**src/rtl/seq_detect_param.sv**
```systemverilog
// Parametrised serial sequence detector with a runtime-loadable pattern,
// a valid strobe, selectable overlap and a saturating match counter.
module seq_detect_param #(
  parameter int                 SEQ_LEN = 4,
  parameter logic [SEQ_LEN-1:0] PATTERN = 4'b1011,
  parameter int                 OVERLAP = 1,
  parameter int                 CNT_W   = 8
) (
  input  logic               clk,
  input  logic               rst,
  input  logic               Data_in,
  input  logic               en,
  input  logic               load,
  input  logic [SEQ_LEN-1:0] pat_in,
  output logic               out,
  output logic [CNT_W-1:0]   match_count,
  output logic [SEQ_LEN-1:0] pattern
);

  localparam int FW = $clog2(SEQ_LEN + 1);
  localparam logic [FW-1:0] FULL = FW'(SEQ_LEN);
  localparam logic [CNT_W-1:0] CNT_MAX = '1;

  logic [SEQ_LEN-1:0] pat_q, pat_d;
  logic [SEQ_LEN-1:0] hist_q, hist_d;
  logic [FW-1:0]      fill_q, fill_d;
  logic               out_q, out_d;
  logic [CNT_W-1:0]   cnt_q, cnt_d;

  logic [SEQ_LEN-1:0] sh_hist;
  logic [FW-1:0]      sh_fill;
  logic               hit;

  // Candidate history/fill if the current bit is accepted, and the match test.
  always_comb begin
    sh_hist = {hist_q[SEQ_LEN-2:0], Data_in};
    sh_fill = (fill_q == FULL) ? fill_q : fill_q + FW'(1);
    hit     = en && !load && (sh_fill == FULL) && (sh_hist == pat_q);
  end

  // Next-state: load beats shift; a load discards any partial sequence.
  always_comb begin
    pat_d  = pat_q;
    hist_d = hist_q;
    fill_d = fill_q;
    out_d  = 1'b0;
    cnt_d  = cnt_q;
    if (load) begin
      pat_d  = pat_in;
      hist_d = '0;
      fill_d = '0;
    end else if (en) begin
      hist_d = sh_hist;
      fill_d = sh_fill;
      if (hit) begin
        out_d = 1'b1;
        cnt_d = (cnt_q == CNT_MAX) ? cnt_q : cnt_q + CNT_W'(1);
        if (OVERLAP == 0) begin
          hist_d = '0;
          fill_d = '0;
        end
      end
    end
  end

  // State registers with synchronous active-high reset.
  always_ff @(posedge clk) begin
    if (rst) begin
      pat_q  <= PATTERN;
      hist_q <= '0;
      fill_q <= '0;
      out_q  <= 1'b0;
      cnt_q  <= '0;
    end else begin
      pat_q  <= pat_d;
      hist_q <= hist_d;
      fill_q <= fill_d;
      out_q  <= out_d;
      cnt_q  <= cnt_d;
    end
  end

  assign out         = out_q;
  assign match_count = cnt_q;
  assign pattern     = pat_q;

endmodule

```
**config.mk**
```make
export PLATFORM = asap7
export DESIGN_NAME = seq_detect_param
export DESIGN_NICKNAME = d
export VERILOG_FILES = /design/src/rtl/seq_detect_param.sv
export SDC_FILE = /design/constraint.sdc
export NUM_CORES = 1
export LEC_CHECK = 0
export BUFFER_PORTS_ARGS = -buffer_cell BUFx4_ASAP7_75t_R
export CELL_PAD_IN_SITES_DETAIL_PLACEMENT = 2
export CELL_PAD_IN_SITES_GLOBAL_PLACEMENT = 2
export CORE_UTILIZATION = 34
export CORNER = TC
export CTS_CLUSTER_SIZE = 10
export DETAILED_ROUTE_END_ITERATION = 16
export PLACE_DENSITY = 0.77
export SLEW_MARGIN = 30
export SYNTH_ARGS = -nofsm -noshare
export SYNTH_HDL_FRONTEND = slang
export SYNTH_SLANG_ARGS = --single-unit
```
**constraint.sdc**
```tcl
# times in ps, capacitances in fF
create_clock -name clk -period 380 [get_ports clk]
set_clock_uncertainty 10 [all_clocks]
set_input_delay 19 -clock clk [delete_from_list [all_inputs] [get_ports clk]]
set_output_delay 19 -clock clk [all_outputs]
set_load 5 [all_outputs]
```
# Word-level counts from Yosys, hierarchy flattened
# Index checks and enable logic that the tools add are counted.
# word_totals
inputBits	9
output_inout_bits	13
ff_bits	19
# op_classes
eq_ne	4
addsub	2
muxes	2
bitwise	3
reduce_logical	7
# ops
operator	n
$add A8 B1 Y8 const B	1
$eq A8 B8 Y1 const B	1
$eq A3 B3 Y1 const B	2
$eq A4 B4 Y1	1
$reduce_and A4 Y1	1
$add A3 B1 Y3 const B	1
$logic_and A1 B1 Y1	3
$mux W3	1
$not A1 Y1	3
$reduce_or A3 Y1	1
$reduce_or A2 Y1	1
$logic_not A1 Y1	1
$mux W1	1

# Logic depth before layout (Yosys ltp)
# Gate-level depths: netlist of the first run.
# logic_depth
ltp_word	6
mapped_depth	6
mapped_depth_nobuf	5

# Worst setup path before layout of the first run
# Ideal clock, no wire load.
# synth_path
kind	reg-to-reg
start	reg cnt_q[0] (netlist: match_count[0])
end	reg cnt_q[1] (netlist: match_count[1])
synth_period_minus_slack_ps	279.2
path_stages_with_launch	6
t_arrival_ps	248.8
required_time_ps	349.6
path_slack_ps	100.8
path_cell_list	DFFHQNx1 > OR4x1 > OR5x1 > AND4x1 > OR3x1 > NAND2x2
# synth_between
elab_chain_len	3
elab_cells_between_ends	4
cone_classes	add/sub (1); eq/ne (1); bitwise (1); reduce/logical (1)
# synth_rtl
item	line_no	source
from (decl)	28	logic [CNT_W-1:0] cnt_q, cnt_d;
from (signal assigned)	79	cnt_q <= cnt_d;
parallel branches: the longest is 3 deep, another holds $add A8 B1 Y8	--	
# Parallel ways; which one is timed is not known.
# A chain may end at the register's enable or synchronous reset.

# Final worst setup path of the first run
# layout_path
start	reg cnt_q[0] (netlist: match_count[0])
end	reg cnt_q[4] (netlist: match_count[4])
# Same word-level chain as after synthesis.

==> results of run 1 <==
## Yosys cell counts, drive strengths merged, types with 2 or more instances
cell type,number
NAND2,10
DFFHQN,19
OA21,3
OR5,2
NOR2,2
XNOR2,4
OAI21,5
AND4,3
OA211,7
OR3,12
BUF,3
AND3,4
INV,22
AOI21,3
AND5,2
OR4,4
OR2,3
AO21,8
## how the worst max path moves through the flow
stage	depth (start not counted)	endpoint	startpoint
6_report	5	match_count[4]$_SDFFE_PP0P_	match_count[0]$_SDFFE_PP0P_
5_1_grt	5	match_count[4]$_SDFFE_PP0P_	match_count[0]$_SDFFE_PP0P_
4_1_cts	5	match_count[4]$_SDFFE_PP0P_	match_count[0]$_SDFFE_PP0P_
3_5_place_dp	5	match_count[1]$_SDFFE_PP0P_	match_count[0]$_SDFFE_PP0P_
3_3_place_gp	5	match_count[1]$_SDFFE_PP0P_	match_count[0]$_SDFFE_PP0P_
2_1_floorplan	5	match_count[1]$_SDFFE_PP0P_	match_count[0]$_SDFFE_PP0P_
## per-stage QoR
| stage | area, um2 | hold WS [ps] |
|---|---|---|
| 6_report | 18.6 | 4.32 |
| 5_1_grt | 18.6 | 2.64 |
| 4_1_cts | 18.6 | 3.18 |
| 3_5_place_dp | 17.9 | 40.1 |
| 3_3_place_gp | 17.9 | 39.2 |
| 2_1_floorplan | 14.7 | 16.7 |
## critical path, delay by kind of cell (launching register included)
family	cells	cell delay, ps
AND/OR/NAND/NOR	3	149
flip-flops	1	73
AO/OA/AOI/OAI	2	48
## power breakdown
| group | switching (mW) | internal (mW) |
|---|---|---|
| Combinational | 0.00754 | 0.00829 |
| Sequential | 0.00183 | 0.0602 |
| Clock | 0.0188 | 0.0108 |
| Total | 0.0282 | 0.0792 |
## flip-flops by register name, summed over array words and instances, names as in the netlist
| name | cells |
|---|---|
| fill_q | 3 |
| hist_q | 3 |
| match_count | 8 |
| out | 1 |
| pattern | 4 |
## layer usage
layer	GRT usage [%]	vias to the layer above	wire length (um)
M7	0	-	0
M6	0	0	0
M5	1.55	0	6
M4	1.70	11	12
M3	11.9	30	164
M2	11.7	627	132
M1	-	456	-
## cells by family (layout without fill, tap and decap cells)
group,after synthesis,count (layout),share of synthesized area (%)
buffers and inverters,25,52,8.65
AOI/OAI and AO/OA,26,26,18.8
and+or+nand+nor,43,43,29.2
DFF,19,19,37.8
xor gates and xnor gates,5,5,5.57
## repair_timing
action	4_1_cts	5_1_grt
gates resized for setup	0	0
hold endpoints to repair	9	0
hold buffers	5	0
## layout make-up
type                       count  area (um2)
clock buffer                   4       0.292
fill                         287        23.8
inverter                      22       0.977
multi-input combinational     74        7.86
sequential                    19        5.54
tap                           48        1.40
timing repair buffer          26        2.51
## cell usage in the layout (no fill, tap or decap), types with 4 or more instances in the layout
cell	netlist	routed
OA211x2	7	7
NAND2x1	8	8
BUFx4	0	21
OR3x1	12	12
DFFHQNx1	19	19
OAI21x1	5	5
AND3x1	4	4
INVx1	21	21
AO21x1	8	8
BUFx2	0	9
==> results.md, run 1 <==
- Status: finished, final reports clean
- Die height: 8.57 um
- # setup viols final: 0
- GRT Total Usage: between 5 and 6%
- Vias: 1124
- CP peak stage delay: about 73 ps
- Wirelength, routed: around 320 um
- Ratio of cells with drive above 1 in the final layout: 36.6%
- R2R Setup Slk: about 88 ps
- Initial drt markers: 29
- Syn avg cell area: around 0.12 um2
- Clock buffer depth: 2
- Initial Utilization: ~35%
- Post-synth top area cell: DFFHQNx1
- Remaining antenna violation count: 0
- LEAKAGE: 16.7 nW
- Slew of the pin with the lowest slew margin: between 70 and 80 ps
- Clock sinks: 19
- Dpl hpwl: around 250 um
- Top cells by area, synth: DFFHQNx1, OR3x1, INVx1
- Post-Place Setup Slack: between 80 and 90 ps
- Pwr Total: between 100 and 150 uW
- Worst-path cell chain: OR4x1 -> OR5x1 -> NAND2x2 -> OA21x2 -> OA21x2
- Rows: 24
- Post-route clock period utilization: between 70% and 80%
- IO Port Bufs: 21
- Skew-Pair Late Insertion Delay: 46 ps
- Worst Setup End Kind: flip-flop
- RSZ-0062 raised after global routing: no
- Worst flop-to-flop path startpoint: match_count[0]$_SDFFE_PP0P_
- Syn_nets: ~130
- WS Path Type: flip-flop to flip-flop
- Flops & latches, synth: 19
- Die X: between 8 and 9 um
- Largest net degree at the start of global routing: 11
- Post-synth top area share: a little under two fifths
- Max-Cap Viols: 0
- Ys async rst share: 0%
- Fin crit period: slightly below 300 ps
- Die area: 73.4 um2
- Distinct cells, synth: 26
- Reg2Reg Depth: 5
- Post-synthesis sequential area ratio: around 38%
- Class of the worst hold path: primary input to flip-flop
- Area Growth Syn to Fin: 26.6%
- Vias in the first global route: between 1000 and 1500
- Clk slew on worst S/H paths: 34 ps
- Netlist Area Pre-Place: between 10 and 15 um2
- Hold EP: fill_q[0]$_SDFFE_PP0P_
- Number of inserted diodes: 0
- H-tree depth: 1
- Final core occ: about 44%
- Max rail drop VDD: around 1.2 mV
- Power Density: 5780 nW/um2
- Final hold vios: 0
- RR Endpoint: match_count[4]$_SDFFE_PP0P_
- Cell Count, Final, Fillers Out: 193
- TritonRoute pass-1 iters: 2
- CTS Buf Count: 3
- Post-CTS Setup Bufs: 0
- Slew Limit Fails: 0
- Io pins: 22
- Top_reg_cell synth: DFFHQNx1
- Synth Instances: about 120
- CTS root buf: BUFx2
- WHS Path Cells: 3
- WL/cell: about 1.6 um
- Max Clock Freq: between 3000 and 4000 MHz
- Via density: about 5.8
- Worst Path Arrival: between 300 and 400 ps
- Grt ovf: 0
- Core area: about 42 um2
- # nets final: around 160
- CP required: 406 ps
- Startpoint Class: flip-flop
- Critical Path Fanout Max: 6
- Slowest cell on crit path: DFFHQNx1
- First-pass GRT wire length: between 500 and 600 um
- Placed Cells: about 180
- Drt drc: 0
- Final TNS setup: 0 ps
- Worst Hold Launch: en
- RePlAce Congestion: between 0.4 and 0.5
- Final WS setup: about 90 ps
- Crit-path most repeated cell: OA21x2
- Synth Warn #: 1
- Max-slew headroom: 75.9%
- CTS tree: built
(Power assumes the default switching activity.)
==> run 2: changes to the inputs <==
Settings changed: ABC_AREA set to 1, PLACE_DENSITY 0.77 to 0.75.
Clock period 380 ps to 240 ps, I/O delays scaled along.
==> run 2 against run 1 <==
Critical endpoint is now match_count[2]$_SDFFE_PP0P_. The run now ends with hold timing, setup timing unresolved. Sequential share of layout area shrank 5.8 points. Worst hold slack got worse by 23 ps. First-iteration DRC count rose by 17%. Sequential cell count unchanged. Worst setup slack got worse by 98 ps. Critical path type unchanged. Count of clock-buffer cells in the layout stayed put.
==> results.md, run 2 <==
- Final hold vios: 7
- Worst Hold Launch: rst
- CP required: ~260 ps
- Top_reg_cell synth: DFFHQNx1
- Io pins: 22
- RSZ-0062 raised after global routing: yes
- CTS Buf Count: 3
- Top cells by area, synth: DFFHQNx1, XOR2x2, AOI21x1
- Post-DP Area: approximately 21 um2
- WHS Path Cells: 2
- Startpoint Class: flip-flop
- Dpl hpwl: about 260 um
- Area Growth Syn to Fin: 33.5%
- Clock share of power: between 20 and 30%
- Max-Cap Viols: 0
- Status: finished with violations
- Clk slew on worst S/H paths: about 34 ps
- Min Hold Slack: -18.9 ps
- Most frequent cell after synthesis: DFFHQNx1
- Syn_nets: 128
- Hold-fix buffers, CTS: 18
- WS Path Type: flip-flop to flip-flop
- Drt drc: 0
- Max-slew headroom: around four fifths
- Multi-input logic area: about 10 um2
- Worst Setup End Kind: flip-flop
- Hold EP: match_count[6]$_SDFFE_PP0P_
- Sequential cell area: about 5.5 um2
- Initial Utilization: 34.7%
- Max Clock Freq: around 4000 MHz
- Syn avg cell area: 0.145 um2
- Flops & latches, synth: 19
- GRT Total Usage: ~5.6%
- Core area: just under 50 um2
- Class of the worst hold path: primary input to flip-flop
- Wirelength, routed: about 350 um
- Largest net degree at the start of global routing: 13
- H-tree depth: 1
- IO Port Bufs: 21
- # fillers: ~320
- Largest register FFs: 8
- # nets final: ~180
- Switching fraction of total power: 27.6%
- LEAKAGE: approximately 22 nW
- Post-synth top area share: 32.1%
- CTS root buf: BUFx2
- Post-synthesis sequential area ratio: about 32%
- Netlist Area Pre-Place: around 17 um2
- CTS tree: built
- R2R Setup Slk: -9 ps
- Most common cell after layout, fill and taps aside: BUFx2
- Final WS setup: -9.34 ps
- CTS resizes: 0
- Most instantiated cells after synthesis: DFFHQNx1, INVx1, AOI21x1, OAI21x1, XOR2x2
- Die area: between 80 and 90 um2
- Fin crit period: 249 ps
- Remaining antenna violation count: 0
- Distinct cells, synth: 23
- Ys async rst share: 0%
- Post-route clock period utilization: 104%
- Max rail drop VDD: roughly 1.7 mV
- RR Endpoint: match_count[2]$_SDFFE_PP0P_
- Power Density: slightly below 8000 nW/um2
- Reg2Reg Depth: 8
- Vias: ~1100
- Clock buffer depth: 2
- Ratio of cells with drive above 1 in the final layout: a little over half
- Grt ovf: 0
- Post-Place Setup Slack: -8.64 ps
- Most frequent cells in the layout: BUFx2, BUFx4, DFFHQNx1, INVx1, BUFx3
- Slew of the pin with the lowest slew margin: 62.6 ps
- Worst Path Arrival: about 270 ps
- Synth Instances: 119
- Worst flop-to-flop path startpoint: fill_q[0]$_SDFFE_PP0P_
- First-pass GRT wire length: between 500 and 600 um
- Vias in the first global route: around 1200
- Sw power: 50.0 uW
- RePlAce Congestion: about 0.50
- Clock sinks: 19
- Die height: ~9 um
- Internal power: 131 uW
- Initial drt markers: 34
- Critical Path Fanout Max: 5
- Post-route cell area: 23.0 um2
- Skew-Pair Late Insertion Delay: approximately 47 ps
- Die X: around 9.1 um
- Number of inserted diodes: 0
- Comb power frac: around a fifth
- # setup viols final: 7
- Slew Limit Fails: 0
- Synth Warn #: 1
- Rows: 26
- Violated checks: hold timing, setup timing
- WL/cell: 1.58 um
- Post-synth top area cell: DFFHQNx1
- Flop pwr share: ~54%
- Via density: 5.06
- TritonRoute pass-1 iters: 3
==> run 2: changes by cell type in the layout (fill, tap and decap cells not counted), sizes merged, moves of 5 or more <==
cell	previous run	this run
NOR2	2	10
XOR2	1	11
OR3	12	0
OAI21	5	10
NAND3	0	8
AO21	8	1
AOI21	3	10
BUF	30	55
==> run 2: timing repair <==
item	CTS	global route
pin swaps	4	2
endpoints found under the hold margin	15	7
endpoints found under the setup margin	8	8
setup buffers	1	0
==> run 2: layer usage <==
layer	track usage [%]	part of all wire [%]	wire length, um
M7	0	0	0
M2	10.9	38	135
M5	2.25	4.0	14
M4	2.16	4.8	17
M6	0	0	0
M3	11.8	53	186
==> run 2: power by group through the flow <==
stage / clock, mW / sequential [mW] / combinational [mW]
floorplan: 0 / 0.102 / 0.0222
global placement: 0 / 0.102 / 0.0300
detailed placement: 0 / 0.102 / 0.0306
CTS: 0.0482 / 0.0981 / 0.0362
global route: 0.0503 / 0.0982 / 0.0379
finish: 0.0467 / 0.0981 / 0.0363
==> run 2: worst max-delay path, stage by stage (launching register included) <==
cell      delay [ps]
DFFHQNx1          74
NOR2x2            20
XOR2x1            30
INVx3             13
NAND2x2           10
NOR2x2            22
BUFx6f            27
NAND3x1           13
AOI21x1           14
==> run 2: per-stage QoR <==
| stage | hold slack (ps) | utilization, % | setup TNS (ps) | power (mW) | std cells |
|---|---|---|---|---|---|
| floorplan | 9.14 | - | -57.8 | 0.125 | 119 |
| global placement | 34.7 | 43.0 | -24.3 | 0.132 | 200 |
| detailed placement | 35.6 | 43.0 | -50.1 | 0.133 | 200 |
| CTS | -18.7 | 46.4 | -71.7 | 0.182 | 223 |
| global route | -20.0 | 46.4 | -120 | 0.186 | 223 |
| finish | -18.9 | 46.4 | -56.6 | 0.181 | 223 |
==> run 2: kinds of logic (layout without fill, tap and decap cells) <==
group | after synthesis | in the layout | synth area share, %
AO/OA/AOI/OAI | 31 | 31 | 20.4
AND/OR/NAND/NOR | 32 | 32 | 25.4
flip-flops | 19 | 19 | 32.1
buffers and inverters | 25 | 77 | 10.6
XOR/XNOR | 12 | 12 | 11.5
==> run 2: area by class of cell <==
type / instances / area share, %
Clock buffer: 4 / 1.27
Inverter: 22 / 5.32
Multi-Input combinational cell: 75 / 42.9
Sequential cell: 19 / 24.1
Tap cell: 52 / 6.59
Timing Repair Buffer: 51 / 19.8
==> run 2: worst max path at each step <==
stage | from | to | slack [ps] | cells after the start
2_1_floorplan | fill_q[1]$_SDFFE_PP0P_ | match_count[7]$_SDFFE_PP0P_ | -12 | 8
3_3_place_gp | fill_q[0]$_SDFFE_PP0P_ | match_count[2]$_SDFFE_PP0P_ | -5 | 8
3_5_place_dp | fill_q[0]$_SDFFE_PP0P_ | match_count[2]$_SDFFE_PP0P_ | -9 | 8
4_1_cts | fill_q[1]$_SDFFE_PP0P_ | match_count[2]$_SDFFE_PP0P_ | -11 | 8
5_1_grt | fill_q[0]$_SDFFE_PP0P_ | match_count[2]$_SDFFE_PP0P_ | -18 | 8
6_report | fill_q[0]$_SDFFE_PP0P_ | match_count[2]$_SDFFE_PP0P_ | -9 | 8
==> run 3: changes to the inputs <==
Settings changed: CORE_UTILIZATION 34 to 29, CTS_BUF_LIST set to BUFx2_ASAP7_75t_R, HOLD_SLACK_MARGIN set to 6.0, PLACE_DENSITY 0.75 to 0.66.
==> run 3 against run 2 <==
The run still ends with hold timing, setup timing unresolved. Cell area rose by 1.7%. Combinational power rose by 2%. Routed wire length rose by 1.1%. Worst setup slack got worse by 4.1 ps. Sequential cell count did not move. First-iteration DRC count fell by 91%. Cell count rose by 3.6%. Sequential power barely moved. Register-to-register slack got worse by 4 ps. Largest cell class unchanged. Highest routed layer unchanged.
==> results.md, run 3 (synthesized netlist as in run 2, its figures left out) <==
- Clk slew on worst S/H paths: around 37 ps
- Pwr Total: 181 uW
- Max rail drop VDD: 1.81 mV
- Remaining antenna violation count: 0
- IO Port Bufs: 21
- Critical Path Fanout Max: 5
- Worst Hold Launch: rst
- First-pass GRT wire length: between 500 and 600 um
- Top delay family on crit path: flip-flops
- Ratio of cells with drive above 1 in the final layout: 54.9%
- Min Hold Slack: -18.3 ps
- CP required: between 200 and 300 ps
- Worst-path cell chain: NOR2x2 -> XOR2x1 -> INVx3 -> NAND2x2 -> NOR2x2 -> BUFx6f -> NAND3x1 -> AOI21x1
- Worst Path Arrival: 277 ps
- Violated checks: hold timing, setup timing
- Class of the worst hold path: primary input to flip-flop
- Post-route cell area: ~23 um2
- Slew Limit Fails: 0
- Die area: 94.3 um2
- CTS resizes: 0
- RePlAce Congestion: between 0.4 and 0.5
- WS Path Type: flip-flop to flip-flop
- LEAKAGE: 21.9 nW
- Worst flop-to-flop path startpoint: fill_q[0]$_SDFFE_PP0P_
- CTS root buf: BUFx2
- M2 GRT Util: under 10%
- Wirelength, routed: around 360 um
- GRT busiest layer: M3
- CTS Buf Count: 3
- Fin crit period: 253 ps
- Worst Setup End Kind: flip-flop
- Vias: ~1200
- Max-Cap Viols: 0
- GRT Total Usage: 4.98%
- Initial Utilization: about 30%
- H-tree depth: 1
- TritonRoute pass-1 iters: 2
- Final core occ: approximately 40%
- Rows: 28
- GR Layer Usage M4: 1.31%
- Initial drt markers: 3
- Hold EP: match_count[3]$_SDFFE_PP0P_
- WP buf/inv: 2
- Clock sinks: 19
- Post-DP Area: around 21 um2
- Vias in the first global route: 1277
- R2R Setup Slk: -13 ps
- Max-slew headroom: about four fifths
- Core area: a little under 60 um2
- Power Density: roughly 7700 nW/um2
- # setup viols final: 8
- # nets final: roughly 190
- RSZ-0062 raised after global routing: yes
- WL/cell: between 1.5 and 2 um
- # fillers: 370
- Grt ovf: 0
- Die height: a little under 10 um
- Slowest cell on crit path: DFFHQNx1
- Startpoint Class: flip-flop
- Area Growth Syn to Fin: 35.8%
- Status: finished with violations
- RR Endpoint: match_count[1]$_SDFFE_PP0P_
- Reg2Reg Depth: 8
- Via density: between 5 and 6
- Most frequent cells in the layout: BUFx2, BUFx4, DFFHQNx1, INVx1, BUFx3
- Final hold vios: 7
- Skew-Pair Late Insertion Delay: between 40 and 50 ps
- Largest net degree at the start of global routing: 13
- Clock buffer depth: 2
- Io pins: 22
- Dpl hpwl: about 260 um
- Max Clock Freq: 3950 MHz
- CP peak stage delay: ~76 ps
- Drt drc: 0
- Final WS setup: -13.5 ps
- Number of inserted diodes: 0
- CTS tree: built
- Slew of the pin with the lowest slew margin: just over 60 ps
- Die X: 9.71 um
- M3 Usage GRT: about a tenth
- Final TNS setup: -90.8 ps
- Most common cell after layout, fill and taps aside: BUFx2
- Largest register FFs: 8
- WHS Path Cells: 2
- Crit-path most repeated cell: NOR2x2
- Post-route clock period utilization: 106%
run 3: worst register-to-register path: stages, from the launching register on:
cell and delay [ps]:
DFFHQNx1 76, NOR2x2 21, XOR2x1 30, INVx3 13
NAND2x2 11, NOR2x2 24, BUFx6f 28, NAND3x1 13
AOI21x1 14
run 3: how the worst max path moves through the flow:
stage,start,to,cells past startpoint
final,fill_q[0]$_SDFFE_PP0P_,match_count[1]$_SDFFE_PP0P_,8
after global routing,fill_q[0]$_SDFFE_PP0P_,match_count[1]$_SDFFE_PP0P_,8
after global placement,fill_q[1]$_SDFFE_PP0P_,match_count[3]$_SDFFE_PP0P_,8
after CTS,fill_q[0]$_SDFFE_PP0P_,match_count[1]$_SDFFE_PP0P_,8
after detailed placement,fill_q[0]$_SDFFE_PP0P_,match_count[1]$_SDFFE_PP0P_,8
after floorplan,fill_q[1]$_SDFFE_PP0P_,match_count[7]$_SDFFE_PP0P_,8
run 3: power breakdown:
part | switching, mW | internal, mW
registers | 0.00252 | 0.0955
logic | 0.0180 | 0.0191
clock network | 0.0317 | 0.0141
total | 0.0522 | 0.129
run 3: stage by stage:
step,cells,hold WS (ps),worst slack [ps]
after global placement,204,34.2,-7.23
after CTS,229,-21.3,-15.5
final,231,-18.3,-13.5
after global routing,231,-20.0,-22.8
after floorplan,119,9.14,-11.9
after detailed placement,204,34.8,-12.4
run 3: timing repair:
item,in CTS,in global routing
pin swaps,2,2
hold buffers,21,1
cloned,0,0
setup endpoints to repair,8,9
setup buffers,0,1
hold endpoints to repair,17,8
run 3: final cells by class:
type / instances / area (um2) / area share [%]
clock buffers: 3 / 0.219 / 0.934
inverters: 22 / 1.22 / 5.23
multi-input cells: 75 / 9.89 / 42.2
flip-flops and latches: 19 / 5.54 / 23.7
well taps: 56 / 1.63 / 6.97
repair buffers: 55 / 4.86 / 20.7
clock inverters: 1 / 0.0583 / 0.249
run 3: metal layers:
layer / up-vias / wire (um)
M7: - / 0
M6: 0 / 0
M5: 0 / 15
M4: 14 / 17
M3: 35 / 189
M2: 632 / 134
M1: 484 / -
